$ cat src/rtl/pulse_pkg.sv
// Shared state encoding, default widths and a constant helper for the pulse peak detector.
package pulse_pkg;
  localparam int DATA_W_DEF = 20;
  localparam int CNT_W_DEF  = 16;

  typedef enum logic [1:0] {
    S_WARMUP  = 2'd0,
    S_SEARCH  = 2'd1,
    S_RISE    = 2'd2,
    S_REFRACT = 2'd3
  } pulse_state_t;

  function automatic int max_int(input int a, input int b);
    return (a > b) ? a : b;
  endfunction
endpackage

$ cat src/rtl/sat_counter.sv
// Up-counter that sticks at MAX; synchronous clear has priority over counting.
module sat_counter #(
  parameter int CNT_W = 16,
  parameter int MAX   = 4095
) (
  input  logic             clk_i,
  input  logic             rst_ni,
  input  logic             en_i,
  input  logic             clr_i,
  output logic [CNT_W-1:0] count_o
);
  localparam logic [CNT_W-1:0] MAX_C = CNT_W'(MAX);

  logic [CNT_W-1:0] count_q;

  always_ff @(posedge clk_i or negedge rst_ni) begin
    if (!rst_ni) begin
      count_q <= '0;
    end else if (clr_i) begin
      count_q <= '0;
    end else if (en_i && (count_q != MAX_C)) begin
      count_q <= count_q + 1'b1;
    end
  end

  assign count_o = count_q;
endmodule

$ cat src/rtl/pulse_peak_detector.sv
// PPG pulse peak detector: hysteresis peak search, refractory blanking, beat period,
// per-beat AC amplitude / DC trough and pulse-loss timeout.
module pulse_peak_detector
  import pulse_pkg::*;
#(
  parameter int DATA_W     = DATA_W_DEF,
  parameter int CNT_W      = CNT_W_DEF,
  parameter int WARMUP     = 24,
  parameter int HYST       = 64,
  parameter int REFRACT    = 64,
  parameter int MAX_PERIOD = 4095
) (
  input  logic              CLK_Filter,
  input  logic              rst_n,
  input  logic              sample_en,
  input  logic [DATA_W-1:0] Out_Filtered,
  output logic              beat,
  output logic [CNT_W-1:0]  period,
  output logic [DATA_W-1:0] ac_amp,
  output logic [DATA_W-1:0] dc_level,
  output logic              hr_valid,
  output logic              pulse_lost,
  output pulse_state_t      state_dbg_o
);
  localparam int                PHASE_MAX = max_int(WARMUP, REFRACT);
  localparam logic [DATA_W:0]   HYST_W    = (DATA_W + 1)'(HYST);
  localparam logic [CNT_W-1:0]  MAX_C     = CNT_W'(MAX_PERIOD);
  localparam logic [CNT_W-1:0]  WARMUP_C  = CNT_W'(WARMUP);
  localparam logic [CNT_W-1:0]  REFRACT_C = CNT_W'(REFRACT);

  pulse_state_t      state_q;
  logic [DATA_W-1:0] thr_q, win_min_q, peak_q;
  logic              have_beat_q;

  logic [CNT_W-1:0]  interval_cnt, phase_cnt;
  logic [DATA_W-1:0] x_min, span;
  logic              rise_start, beat_hit, timeout, warm_done, refract_done;
  logic              phase_en, phase_clr, interval_clr;

  // Sums are formed one bit wider so thr+HYST and x+HYST cannot wrap near full scale.
  assign x_min        = (Out_Filtered < win_min_q) ? Out_Filtered : win_min_q;
  assign span         = peak_q - win_min_q;
  assign rise_start   = (state_q == S_SEARCH) && ({1'b0, Out_Filtered} > ({1'b0, thr_q} + HYST_W));
  assign beat_hit     = (state_q == S_RISE) && (({1'b0, Out_Filtered} + HYST_W) < {1'b0, peak_q});
  assign timeout      = ((state_q == S_SEARCH) || (state_q == S_RISE)) && !beat_hit &&
                        (interval_cnt >= (MAX_C - 1'b1));
  assign warm_done    = (state_q == S_WARMUP) && (phase_cnt == (WARMUP_C - 1'b1));
  assign refract_done = (state_q == S_REFRACT) && (phase_cnt == (REFRACT_C - 1'b1));

  assign phase_en     = sample_en && ((state_q == S_WARMUP) || (state_q == S_REFRACT));
  assign phase_clr    = sample_en && (warm_done || refract_done || beat_hit || timeout);
  assign interval_clr = sample_en && (warm_done || beat_hit || timeout);

  sat_counter #(.CNT_W(CNT_W), .MAX(MAX_PERIOD)) u_interval (
    .clk_i   (CLK_Filter),
    .rst_ni  (rst_n),
    .en_i    (sample_en),
    .clr_i   (interval_clr),
    .count_o (interval_cnt)
  );

  sat_counter #(.CNT_W(CNT_W), .MAX(PHASE_MAX)) u_phase (
    .clk_i   (CLK_Filter),
    .rst_ni  (rst_n),
    .en_i    (phase_en),
    .clr_i   (phase_clr),
    .count_o (phase_cnt)
  );

  always_ff @(posedge CLK_Filter or negedge rst_n) begin
    if (!rst_n) begin
      state_q     <= S_WARMUP;
      thr_q       <= '0;
      win_min_q   <= '0;
      peak_q      <= '0;
      have_beat_q <= 1'b0;
      beat        <= 1'b0;
      pulse_lost  <= 1'b0;
      period      <= '0;
      ac_amp      <= '0;
      dc_level    <= '0;
      hr_valid    <= 1'b0;
    end else begin
      beat       <= 1'b0;
      pulse_lost <= 1'b0;
      if (sample_en) begin
        if (beat_hit) begin
          beat      <= 1'b1;
          ac_amp    <= span;
          dc_level  <= win_min_q;
          thr_q     <= win_min_q + (span >> 1);
          win_min_q <= Out_Filtered;
          state_q   <= S_REFRACT;
          if (have_beat_q) begin
            period   <= interval_cnt + 1'b1;
            hr_valid <= 1'b1;
          end
          have_beat_q <= 1'b1;
        end else if (timeout) begin
          pulse_lost  <= 1'b1;
          hr_valid    <= 1'b0;
          have_beat_q <= 1'b0;
          period      <= '0;
          state_q     <= S_WARMUP;
        end else begin
          unique case (state_q)
            S_WARMUP: begin
              if (warm_done) begin
                win_min_q <= Out_Filtered;
                thr_q     <= Out_Filtered;
                state_q   <= S_SEARCH;
              end
            end
            S_SEARCH: begin
              win_min_q <= x_min;
              if (rise_start) begin
                peak_q  <= Out_Filtered;
                state_q <= S_RISE;
              end
            end
            S_RISE: begin
              if (Out_Filtered > peak_q) peak_q <= Out_Filtered;
            end
            S_REFRACT: begin
              win_min_q <= x_min;
              if (refract_done) state_q <= S_SEARCH;
            end
          endcase
        end
      end
    end
  end

  assign state_dbg_o = state_q;
endmodule

$ cat config.mk
export PLATFORM = asap7
export DESIGN_NAME = pulse_peak_detector
export DESIGN_NICKNAME = d
export VERILOG_FILES = /design/src/rtl/pulse_pkg.sv /design/src/rtl/sat_counter.sv /design/src/rtl/pulse_peak_detector.sv
export SDC_FILE = /design/constraint.sdc
export NUM_CORES = 1
export LEC_CHECK = 0
export BUFFER_PORTS_ARGS = -buffer_cell BUFx2_ASAP7_75t_R
export CORE_UTILIZATION = 40
export CORNER = WC
export CTS_CLUSTER_DIAMETER = 40
export DETAILED_ROUTE_END_ITERATION = 10
export RECOVER_POWER = 50
export SYNTH_ARGS = -nofsm -noshare
export SYNTH_HDL_FRONTEND = slang
export SYNTH_SLANG_ARGS = --single-unit
$ cat constraint.sdc
# times in ps, capacitances in fF
create_clock -name CLK_Filter -period 1470 [get_ports CLK_Filter]
set_input_delay 147 -clock CLK_Filter [delete_from_list [all_inputs] [get_ports CLK_Filter]]
set_output_delay 147 -clock CLK_Filter [all_outputs]
set_load 5 [all_outputs]
==> impl_summary.md, run 1 <==
Run status
The run finished, with violations left. The checks that failed: slew limit.

Floorplanning
The site row count is between 70 and 80. In this run the vertical extent of the chip is 23.62 um. Once the floorplan was initialized, standard cells occupied 40.69% of the core. 84 I/O pins were placed. The core region is between 400 and 500 um2. The width of the chip is ~24 um. The die area is 558.0 um2.

Global route
Entering global routing, the biggest net connects 87 pins. The first-pass GRT wire length is 6267 um. Summed over all layers, the global routing overflow is 0.

Global routing used 8.792% of the available tracks across all layers. The number of global-route vias before repair came to 11580.

Final layout
The final net count is 1617. The filler cell count is 2396. From synthesis to final layout, the design area changed by 8.942%. The count of antenna diodes in the layout is 0. The fraction of final layout cells with drive strength greater than 1 is about a third.

Power and ir drop
The overall power is 1.086 mW. For this design the ratio of total power to cell area is about 5300 nW/um2. The leakage dissipation is 1993 nW. The worst ir drop on vdd is roughly 2.3 mV.

Synth
The netlist area before placement is 187.0 um2. The count of state elements after synthesis is 154. After synthesis, the mean cell area works out to 0.1301 um2.

For this run, the number of Yosys warnings is 1. For this run, the register share of the synthesized area comes to 31.22%. The fraction of registers with async set/reset is 100.0%. For this run, the leading register cell type out of synthesis is DFFASRHQNx1_ASAP7_75t_R. The netlist uses 46 different library cells. Synthesis produced a netlist whose cell count is 1438.

Clock tree
The total clock buffers created by CTS is 17. The clock transition at the registers of the reported paths is 19 ps. The quantity of hold-fixing buffers added after cts is 0.

The total clock sinks is 154. The post-CTS setup buffer count is 0. The source-to-sink clock delay at the later pin of the worst-skew pair is 119 ps.

The clock tree root buffer cell is BUFx8_ASAP7_75t_R. The post-CTS resize count is 0. TritonCTS built the clock tree. The H-tree generated during clock tree synthesis spans 4 levels. The longest clock path from root to sink contains 2 buffers.

Place
Summed over all nets, the half-perimeter wirelength after detailed placement is between 3000 and 4000 um. The count of buffers added on input and output ports is 83. The final RePlAce weighted congestion is about 0.55.

Worst setup path
On the worst path, the slowest cell contributes a delay of 117 ps. The worst path required time is 1551 ps. The nature of the critical path endpoint is a flop. The startpoint kind of the worst setup timing path is a flop. The slowest stage of the critical path belongs to the cell DFFASRHQNx1_ASAP7_75t_R. The most prevalent standard cell on the critical path is FAx1_ASAP7_75t_R. The critical path class is reg2reg. The worst-path maximum fanout is 5. Together, buffers and inverters on the worst path number 1. Measured in cells, the most critical reg-to-reg path has a length of 19. Counting buffers and inverters, the worst setup path is 19 cells deep. Walking the worst path, the cells encountered are INVx1 -> AND2x2 -> FAx1 -> XNOR2x2 -> XNOR2x2 -> FAx1 -> FAx1 -> OAI21x1 -> AOI211x1 -> OA33x2 -> OR5x1 -> AO22x1 -> AO22x1 -> OA211x2 -> OA31x2 -> OA211x2 -> OA21x2 -> XOR2x2 -> AO221x1.

The cell type group with the largest total delay on the critical path is compound AO/OA/AOI/OAI gates. The worst endpoint data arrival time is 1231 ps.

STA
The aggregate negative setup slack is 0 ps. For the final database, setup skew stands at 11.41 ps. The measured slew at the worst slew-check pin is 603.4 ps. Headroom to the max-slew limit came out at -88.58%.

The number of failing hold endpoints at the final stage is 0. Dividing the final minimum period by the clock period gives 78.24%. The smallest clock period supported by the final layout is computed as 1150 ps. Setup repair after global routing left no endpoint under its margin. The total setup violations reported at the end of the flow is 0. Static timing analysis puts the maximum clock frequency at ~870 MHz. The max-slew violation total from the final report is between 150 and 200.

Detailed routing
The first routing iteration left 410 violations. The remaining antenna violation count is 0. The routed via count is roughly 13000.

The mean routed wirelength per cell is 2.318 um. Dividing the detail-routed via count by the number of cells gives 7.622. The sum of routed wire length over all layers is 4084 um. In the routed design, unresolved DRC markers number 0.

The detailed-router iteration count before antenna repair is 4.

Flow run
Across the run, the number of max-cap violations was 0.

Min path
The worst hold path belongs to the class in2reg. Along the worst hold path, the cell count comes to 2.
-- state kept, by name, indices dropped and copies added (netlist names) --
name / flops
ac_amp: 20
beat: 1
dc_level: 20
have_beat_q: 1
hr_valid: 1
peak_q: 20
period: 16
pulse_lost: 1
state_dbg_o: 2
thr_q: 20
u_interval.count_o: 16
u_phase.count_o: 16
win_min_q: 20
-- per-stage QoR --
stage / cell area (um2) / hold slack, ps / instances / util [%] / worst slack [ps]
2_1_floorplan: 193.7 / 80.37 / 1591 / - / 405.3
3_3_place_gp: 196.7 / 83.16 / 1730 / 42.81 / 326.4
3_5_place_dp: 196.7 / 84.04 / 1730 / 42.81 / 316.8
4_1_cts: 203.9 / 58.50 / 1762 / 44.36 / 316.2
5_1_grt: 203.7 / 76.85 / 1762 / 44.33 / 269.8
6_report: 203.7 / 80.91 / 1762 / 44.33 / 319.9
-- placed cells by master (no fill, tap or decap), types with 9 or more instances in the layout --
cell type,netlist,final
DFFASRHQNx1_ASAP7_75t_R,154,154
TIEHIx1_ASAP7_75t_R,1,154
INVx1_ASAP7_75t_R,132,132
NAND2x1_ASAP7_75t_R,104,104
AO21x1_ASAP7_75t_R,98,98
BUFx2_ASAP7_75t_R,100,92
XNOR2x2_ASAP7_75t_R,83,83
OA21x2_ASAP7_75t_R,81,81
NOR2x1_ASAP7_75t_R,74,74
AND3x1_ASAP7_75t_R,62,62
AND2x2_ASAP7_75t_R,61,61
OR3x1_ASAP7_75t_R,57,57
OR2x2_ASAP7_75t_R,51,51
OA211x2_ASAP7_75t_R,50,50
MAJx2_ASAP7_75t_R,34,34
AOI21x1_ASAP7_75t_R,33,33
XOR2x2_ASAP7_75t_R,30,30
OAI21x1_ASAP7_75t_R,30,30
OR4x1_ASAP7_75t_R,24,24
AO22x1_ASAP7_75t_R,22,22
AO21x2_ASAP7_75t_R,21,21
AO221x1_ASAP7_75t_R,19,19
AND4x1_ASAP7_75t_R,18,18
BUFx16f_ASAP7_75t_R,0,16
OR5x1_ASAP7_75t_R,9,9
OA22x2_ASAP7_75t_R,9,9
-- worst register-to-register path, stage by stage, from the launching register on --
cell and delay, ps:
DFFASRHQNx1_ASAP7_75t_R 117, INVx1_ASAP7_75t_R 48, AND2x2_ASAP7_75t_R 47, FAx1_ASAP7_75t_R 50
XNOR2x2_ASAP7_75t_R 70, XNOR2x2_ASAP7_75t_R 50, FAx1_ASAP7_75t_R 70, FAx1_ASAP7_75t_R 85
OAI21x1_ASAP7_75t_R 28, AOI211x1_ASAP7_75t_R 23, OA33x2_ASAP7_75t_R 67, OR5x1_ASAP7_75t_R 76
AO22x1_ASAP7_75t_R 48, AO22x1_ASAP7_75t_R 49, OA211x2_ASAP7_75t_R 58, OA31x2_ASAP7_75t_R 46
OA211x2_ASAP7_75t_R 56, OA21x2_ASAP7_75t_R 41, XOR2x2_ASAP7_75t_R 48, AO221x1_ASAP7_75t_R 36
-- cell usage after synthesis (2+ instances only) --
cell,n,area [um2]
NAND2x1_ASAP7_75t_R,104,9.098
AND4x1_ASAP7_75t_R,18,1.837
OA211x2_ASAP7_75t_R,50,5.832
BUFx2_ASAP7_75t_R,100,7.290
AND3x1_ASAP7_75t_R,62,5.424
AO22x1_ASAP7_75t_R,22,2.887
FAx1_ASAP7_75t_R,3,0.6124
OR3x1_ASAP7_75t_R,57,4.986
AOI22x1_ASAP7_75t_R,7,1.021
OA222x2_ASAP7_75t_R,2,0.3499
DFFASRHQNx1_ASAP7_75t_R,154,58.38
OA22x2_ASAP7_75t_R,9,1.312
OA33x2_ASAP7_75t_R,4,0.5832
AOI21x1_ASAP7_75t_R,33,3.849
BUFx6f_ASAP7_75t_R,3,0.4374
NOR2x1_ASAP7_75t_R,74,6.474
AO211x2_ASAP7_75t_R,3,0.6998
BUFx3_ASAP7_75t_R,8,0.6998
AO21x1_ASAP7_75t_R,98,8.573
OAI21x1_ASAP7_75t_R,30,3.499
AND2x2_ASAP7_75t_R,61,5.336
AO32x1_ASAP7_75t_R,6,0.6998
OR2x2_ASAP7_75t_R,51,4.461
XNOR2x2_ASAP7_75t_R,83,13.31
OAI22x1_ASAP7_75t_R,5,0.7290
OR4x1_ASAP7_75t_R,24,2.449
AO221x1_ASAP7_75t_R,19,2.770
AOI211x1_ASAP7_75t_R,6,1.050
MAJx2_ASAP7_75t_R,34,4.461
OA31x2_ASAP7_75t_R,5,1.094
XOR2x2_ASAP7_75t_R,30,4.811
AOI221x1_ASAP7_75t_R,5,1.021
AND5x1_ASAP7_75t_R,5,0.5832
AO21x2_ASAP7_75t_R,21,2.143
OR5x1_ASAP7_75t_R,9,1.050
INVx1_ASAP7_75t_R,132,5.774
OA21x2_ASAP7_75t_R,81,8.267
NOR3x1_ASAP7_75t_R,6,0.9623
NAND3x1_ASAP7_75t_R,7,1.123
-- layout make-up --
cell class / count / area [um2] / area share [%]
clock buffer: 24 / 6.444 / 3.163
clock inverter: 8 / 0.6707 / 0.3292
inverter: 133 / 5.847 / 2.870
multi-input combinational: 1039 / 114.3 / 56.11
sequential: 154 / 58.38 / 28.65
tap: 158 / 4.607 / 2.261
tie: 154 / 6.736 / 3.306
timing repair buffer: 92 / 6.736 / 3.306
-- per-layer routing --
layer	global-route usage, %	routed length, um	vias up
M7	0	0	-
M6	0	0	0
M5	2.199	95	0
M4	1.899	224	78
M3	18.92	2175	519
M2	19.64	1588	7718
M1	-	-	5115
-- cells by family (layout without fill, tap and decap cells) --
| group | after synthesis | after routing | synth area share [%] |
|---|---|---|---|
| AO/OA/AOI/OAI | 407 | 407 | 24.92 |
| XOR/XNOR | 114 | 114 | 9.784 |
| adder cells (fa/ha/maj) | 37 | 37 | 2.713 |
| buffers and inverters | 244 | 257 | 7.632 |
| flip-flops | 154 | 154 | 31.22 |
| other | 1 | 154 | 0.02339 |
| AND/OR/NAND/NOR | 481 | 481 | 23.71 |
-- final timing paths --
kind	start	end	slack (ps)
worst max-delay path	win_min_q[0]$_DFFE_PN0P_	thr_q[19]$_DFFE_PN0P_	320
worst min-delay path	Out_Filtered[0]	win_min_q[0]$_DFFE_PN0P_	81
worst max register to register	win_min_q[0]$_DFFE_PN0P_	thr_q[19]$_DFFE_PN0P_	320
worst min register to register	hr_valid$_DFFE_PN0P_	hr_valid$_DFFE_PN0P_	84
max in group asynchronous	rst_n	peak_q[3]$_DFFE_PN0P_	848
min in group asynchronous	rst_n	period[3]$_DFFE_PN0P_	174
-- power breakdown --
| group | internal [mW] | leakage (nW) | switching, mW |
|---|---|---|---|
| logic | 0.390 | 1490 | 0.364 |
| clock network | 0.0746 | 149 | 0.0439 |
| registers | 0.148 | 353 | 0.0647 |
Power figures use the tool's default switching activity.
==> inputs of run 2 (changes only) <==
Clock period 1470 ps to 990 ps, I/O delays scaled along.
==> run 2 against run 1 <==
The flow finishes with violations (slew limit, setup timing). Critical path depth unchanged. Maximum frequency increased by 16%. Setup slack got worse by 320 ps. Largest power group unchanged. Power increased by 51%. Final cell count increased by 3.7%. Die area unchanged. Combinational power increased by 56%. Sequential power increased by 37%. Clock skew decreased by 0.080 ps. Hold slack got worse by 47 ps.
==> impl_summary.md, run 2 (same netlist as run 1, synthesis figures left out) <==
Run status
Run status: finished with violations (unchanged). Violations in the final reports: slew limit, setup timing (was slew limit).

STA
The number of failing hold endpoints at the final stage is 0 (unchanged). The total setup violations reported at the end of the flow is 1 (was 0). The post-route worst hold slack was 34.17 ps (was 80.91 ps).

The max-slew violation total from the final report is 131 (was 157). The smallest setup slack after layout is -2.079 ps (was 319.9 ps). The measured slew at the worst slew-check pin is 491.6 ps (was 603.4 ps). The clock period minus worst slack was 992.1 ps (was 1150 ps). The setup clock skew after layout was 11.33 ps (was 11.41 ps). The maximum clock rate is 1008 MHz (was 869.5 MHz). The relative slew slack is -53.64% (was -88.58%).

The share of the clock period used by the worst path was 100.2% (was 78.24%). Setup repair after global routing missed its margin: true (was false).

Global route
The largest net degree at the start of global routing is 69 (was 87). The overall overflow remaining after global route is 0 (unchanged). The first-pass GRT wire length is 6481 um (was 6267 um). The number of global-route vias before repair was 12353 (was 11580). The global-route total usage across every layer came to 8.958% (was 8.792%).

Clock tree
The clock transition at the registers of the reported paths came to 22 ps (was 19 ps). The source-to-sink clock delay at the later pin of the worst-skew pair is 120 ps (was 119 ps). The post-CTS resize count is 0 (unchanged). The clock tree from TritonCTS is built (unchanged). The buffer levels on the longest clock path is 2 (unchanged). The total clock buffers created by CTS was 17 (unchanged). The clock tree root buffer cell is BUFx8_ASAP7_75t_R (unchanged).

The total clock sinks is 154 (unchanged). The deepest level of the CTS H-tree came to 4 (unchanged).

Place
The total half-perimeter wirelength after legalization and detailed placement came to 3123 um (was 3068 um). The final RePlAce weighted congestion is 0.5632 (was 0.5548). The number of I/O port buffers is 83 (unchanged). The number of cells after detailed placement is 1784 (was 1730). The placement-stage worst setup slack is -29.28 ps (was 316.8 ps).

Power and ir drop
The combinational cell fraction of total power is 71.8% (was 69.5%). The worst ir drop on vdd is 4.249 mV (was 2.338 mV). The proportion of power drawn by the clock network is 10.5% (was 10.9%).

The internal power consumption came to 0.9253 mW (was 0.6119 mW). The areal power density over the cells is 7824 nW/um2 (was 5332 nW/um2). The leakage dissipation came to 2070 nW (was 1993 nW).

The overall power came to 1.640 mW (was 1.086 mW). The sequential power share was 17.7% (was 19.6%). The proportion of total power due to net switching is 43.46% (was 43.48%). The power spent charging and discharging nets is 0.7128 mW (was 0.4723 mW).

Detailed routing
The detailed-router iteration count before antenna repair is 4 (unchanged). The mean routed wirelength per cell was 2.268 um (was 2.318 um). The post-route DRC violation count is 0 (unchanged). The remaining antenna violation count is 0 (unchanged).

The number of vias per cell is 7.529 (was 7.622). The routed via count is 13756 (was 13430). The detailed router's first-iteration violation count is 365 (was 410). The sum of routed wire length over all layers is 4144 um (was 4084 um).

Floorplanning
The vertical extent of the die is 23.62 um (unchanged). The I/O pin total was 84 (unchanged). The starting density of the core was 40.69% (unchanged). The area inside the core boundary came to 459.6 um2 (unchanged).

The site row count came to 79 (unchanged). The die area is 558.0 um2 (unchanged). The width of the chip is 23.62 um (unchanged).

Final layout
The final net count is 1682 (was 1617). The count of antenna diodes in the layout came to 0 (unchanged). The area growth from synthesis to layout is 12.10% (was 8.942%). The fraction of final layout cells with drive strength greater than 1 came to 37.75% (was 35.10%).

The filler-free cell count of the finished design is 1827 (was 1762). The utilization of the core after routing is 45.62% (was 44.33%). Commonest cells after routing, fill and taps aside: DFFASRHQNx1_ASAP7_75t_R, TIEHIx1_ASAP7_75t_R, BUFx2_ASAP7_75t_R (was DFFASRHQNx1_ASAP7_75t_R, TIEHIx1_ASAP7_75t_R, INVx1_ASAP7_75t_R).

Min path
The classification of the worst-slack hold path is in2reg (unchanged).

Worst setup path
The worst endpoint data arrival time came to 1074 ps (was 1231 ps). The end of the worst register-to-register path is thr_q[19]$_DFFE_PN0P_ (unchanged). The reg-to-reg critical path startpoint is win_min_q[0]$_DFFE_PN0P_ (unchanged). The worst reg-to-reg path cell count is 19 (unchanged). The worst-case register-to-register setup slack is -2 ps (was 320 ps). The worst setup path startpoint is win_min_q[0]$_DFFE_PN0P_ (unchanged). The worst-path maximum fanout was 4 (was 5). The nature of the critical path endpoint is a flop (unchanged). The startpoint kind of the worst setup timing path was a flop (unchanged).

The worst path required time was 1072 ps (was 1551 ps). The critical path class is reg2reg (unchanged). The capture point of the worst path was thr_q[19]$_DFFE_PN0P_ (unchanged).

Flow run
The reported max-cap violation count is 0 (unchanged).
run 2: cell types whose count changed in the layout (fill, tap and decap cells not counted), sizes merged:
| cell | previous run | this run |
|---|---|---|
| BUF | 116 | 174 |
| CKINVDC | 0 | 5 |
| INV | 141 | 143 |
run 2: per-stage QoR:
| stage | TNS, ps | instance area, um2 |
|---|---|---|
| finish | -2.079 | 209.6 |
| global route | -57.60 | 209.6 |
| CTS | -2.765 | 209.3 |
| detailed placement | -65.44 | 201.0 |
| global placement | -19.91 | 201.0 |
| floorplan | -128.6 | 193.8 |
run 2: worst max-delay path: stages, from the launching register on:
cell                     delay, ps
DFFASRHQNx1_ASAP7_75t_R         92
INVx2_ASAP7_75t_R               18
AND2x4_ASAP7_75t_R              31
FAx1_ASAP7_75t_R                44
XNOR2x2_ASAP7_75t_R             68
XNOR2x2_ASAP7_75t_R             46
FAx1_ASAP7_75t_R                55
FAx1_ASAP7_75t_R                65
OAI21x1_ASAP7_75t_R             25
AOI211x1_ASAP7_75t_R            19
OA33x2_ASAP7_75t_R              65
OR5x1_ASAP7_75t_R               67
AO22x1_ASAP7_75t_R              44
AO22x2_ASAP7_75t_R              41
OA211x2_ASAP7_75t_R             53
OA31x2_ASAP7_75t_R              42
OA211x2_ASAP7_75t_R             53
OA21x2_ASAP7_75t_R              40
XOR2x2_ASAP7_75t_R              48
AO221x1_ASAP7_75t_R             36
run 2: power groups by stage:
| stage | Combinational [mW] | Sequential [mW] | Clock (mW) |
|---|---|---|---|
| final | 1.18 | 0.291 | 0.173 |
| after global routing | 1.23 | 0.296 | 0.180 |
| after CTS | 1.18 | 0.291 | 0.175 |
| after detailed placement | 1.17 | 0.294 | 0 |
| after global placement | 1.16 | 0.293 | 0 |
| after floorplan | 1.04 | 0.258 | 0 |
run 2: how the worst min path moves through the flow:
| stage | slack, ps | startpoint | to | cells after the start |
|---|---|---|---|---|
| floorplan | 71 | rst_n | ac_amp[0]$_DFFE_PN0P_ | 0 |
| global placement | 83 | hr_valid$_DFFE_PN0P_ | hr_valid$_DFFE_PN0P_ | 1 |
| detailed placement | 85 | hr_valid$_DFFE_PN0P_ | hr_valid$_DFFE_PN0P_ | 1 |
| CTS | 18 | rst_n | period[2]$_DFFE_PN0P_ | 2 |
| global route | 31 | Out_Filtered[0] | win_min_q[0]$_DFFE_PN0P_ | 2 |
| finish | 34 | Out_Filtered[0] | win_min_q[0]$_DFFE_PN0P_ | 2 |
run 2: per-layer routing:
layer | routed length, um | part of all wire (%) | global-route usage (%) | vias to the layer above
M4 | 252 | 6.1 | 2.225 | 68
M7 | 0 | 0 | 0 | -
M6 | 0 | 0 | 0 | 0
M3 | 2234 | 54 | 19.58 | 556
M2 | 1577 | 38 | 19.75 | 7884
M1 | - | - | - | 5246
M5 | 80 | 1.9 | 1.782 | 2
run 2: layout make-up:
cell class                 count  area, um2
sequential                   154      58.38
tap                          158      4.607
timing repair buffer         157      11.74
inverter                     133      5.861
multi-input combinational   1039      114.4
clock inverter                15      2.624
clock buffer                  17      5.307
tie                          154      6.736
fill                        2416      249.9
run 2: what timing repair did:
action,in CTS,in global routing
setup buffers,4,6
pin swaps,2,3
hold buffers,1,0
endpoints found under the hold margin,22,0
endpoints found under the setup margin,4,4
gates cloned,0,0
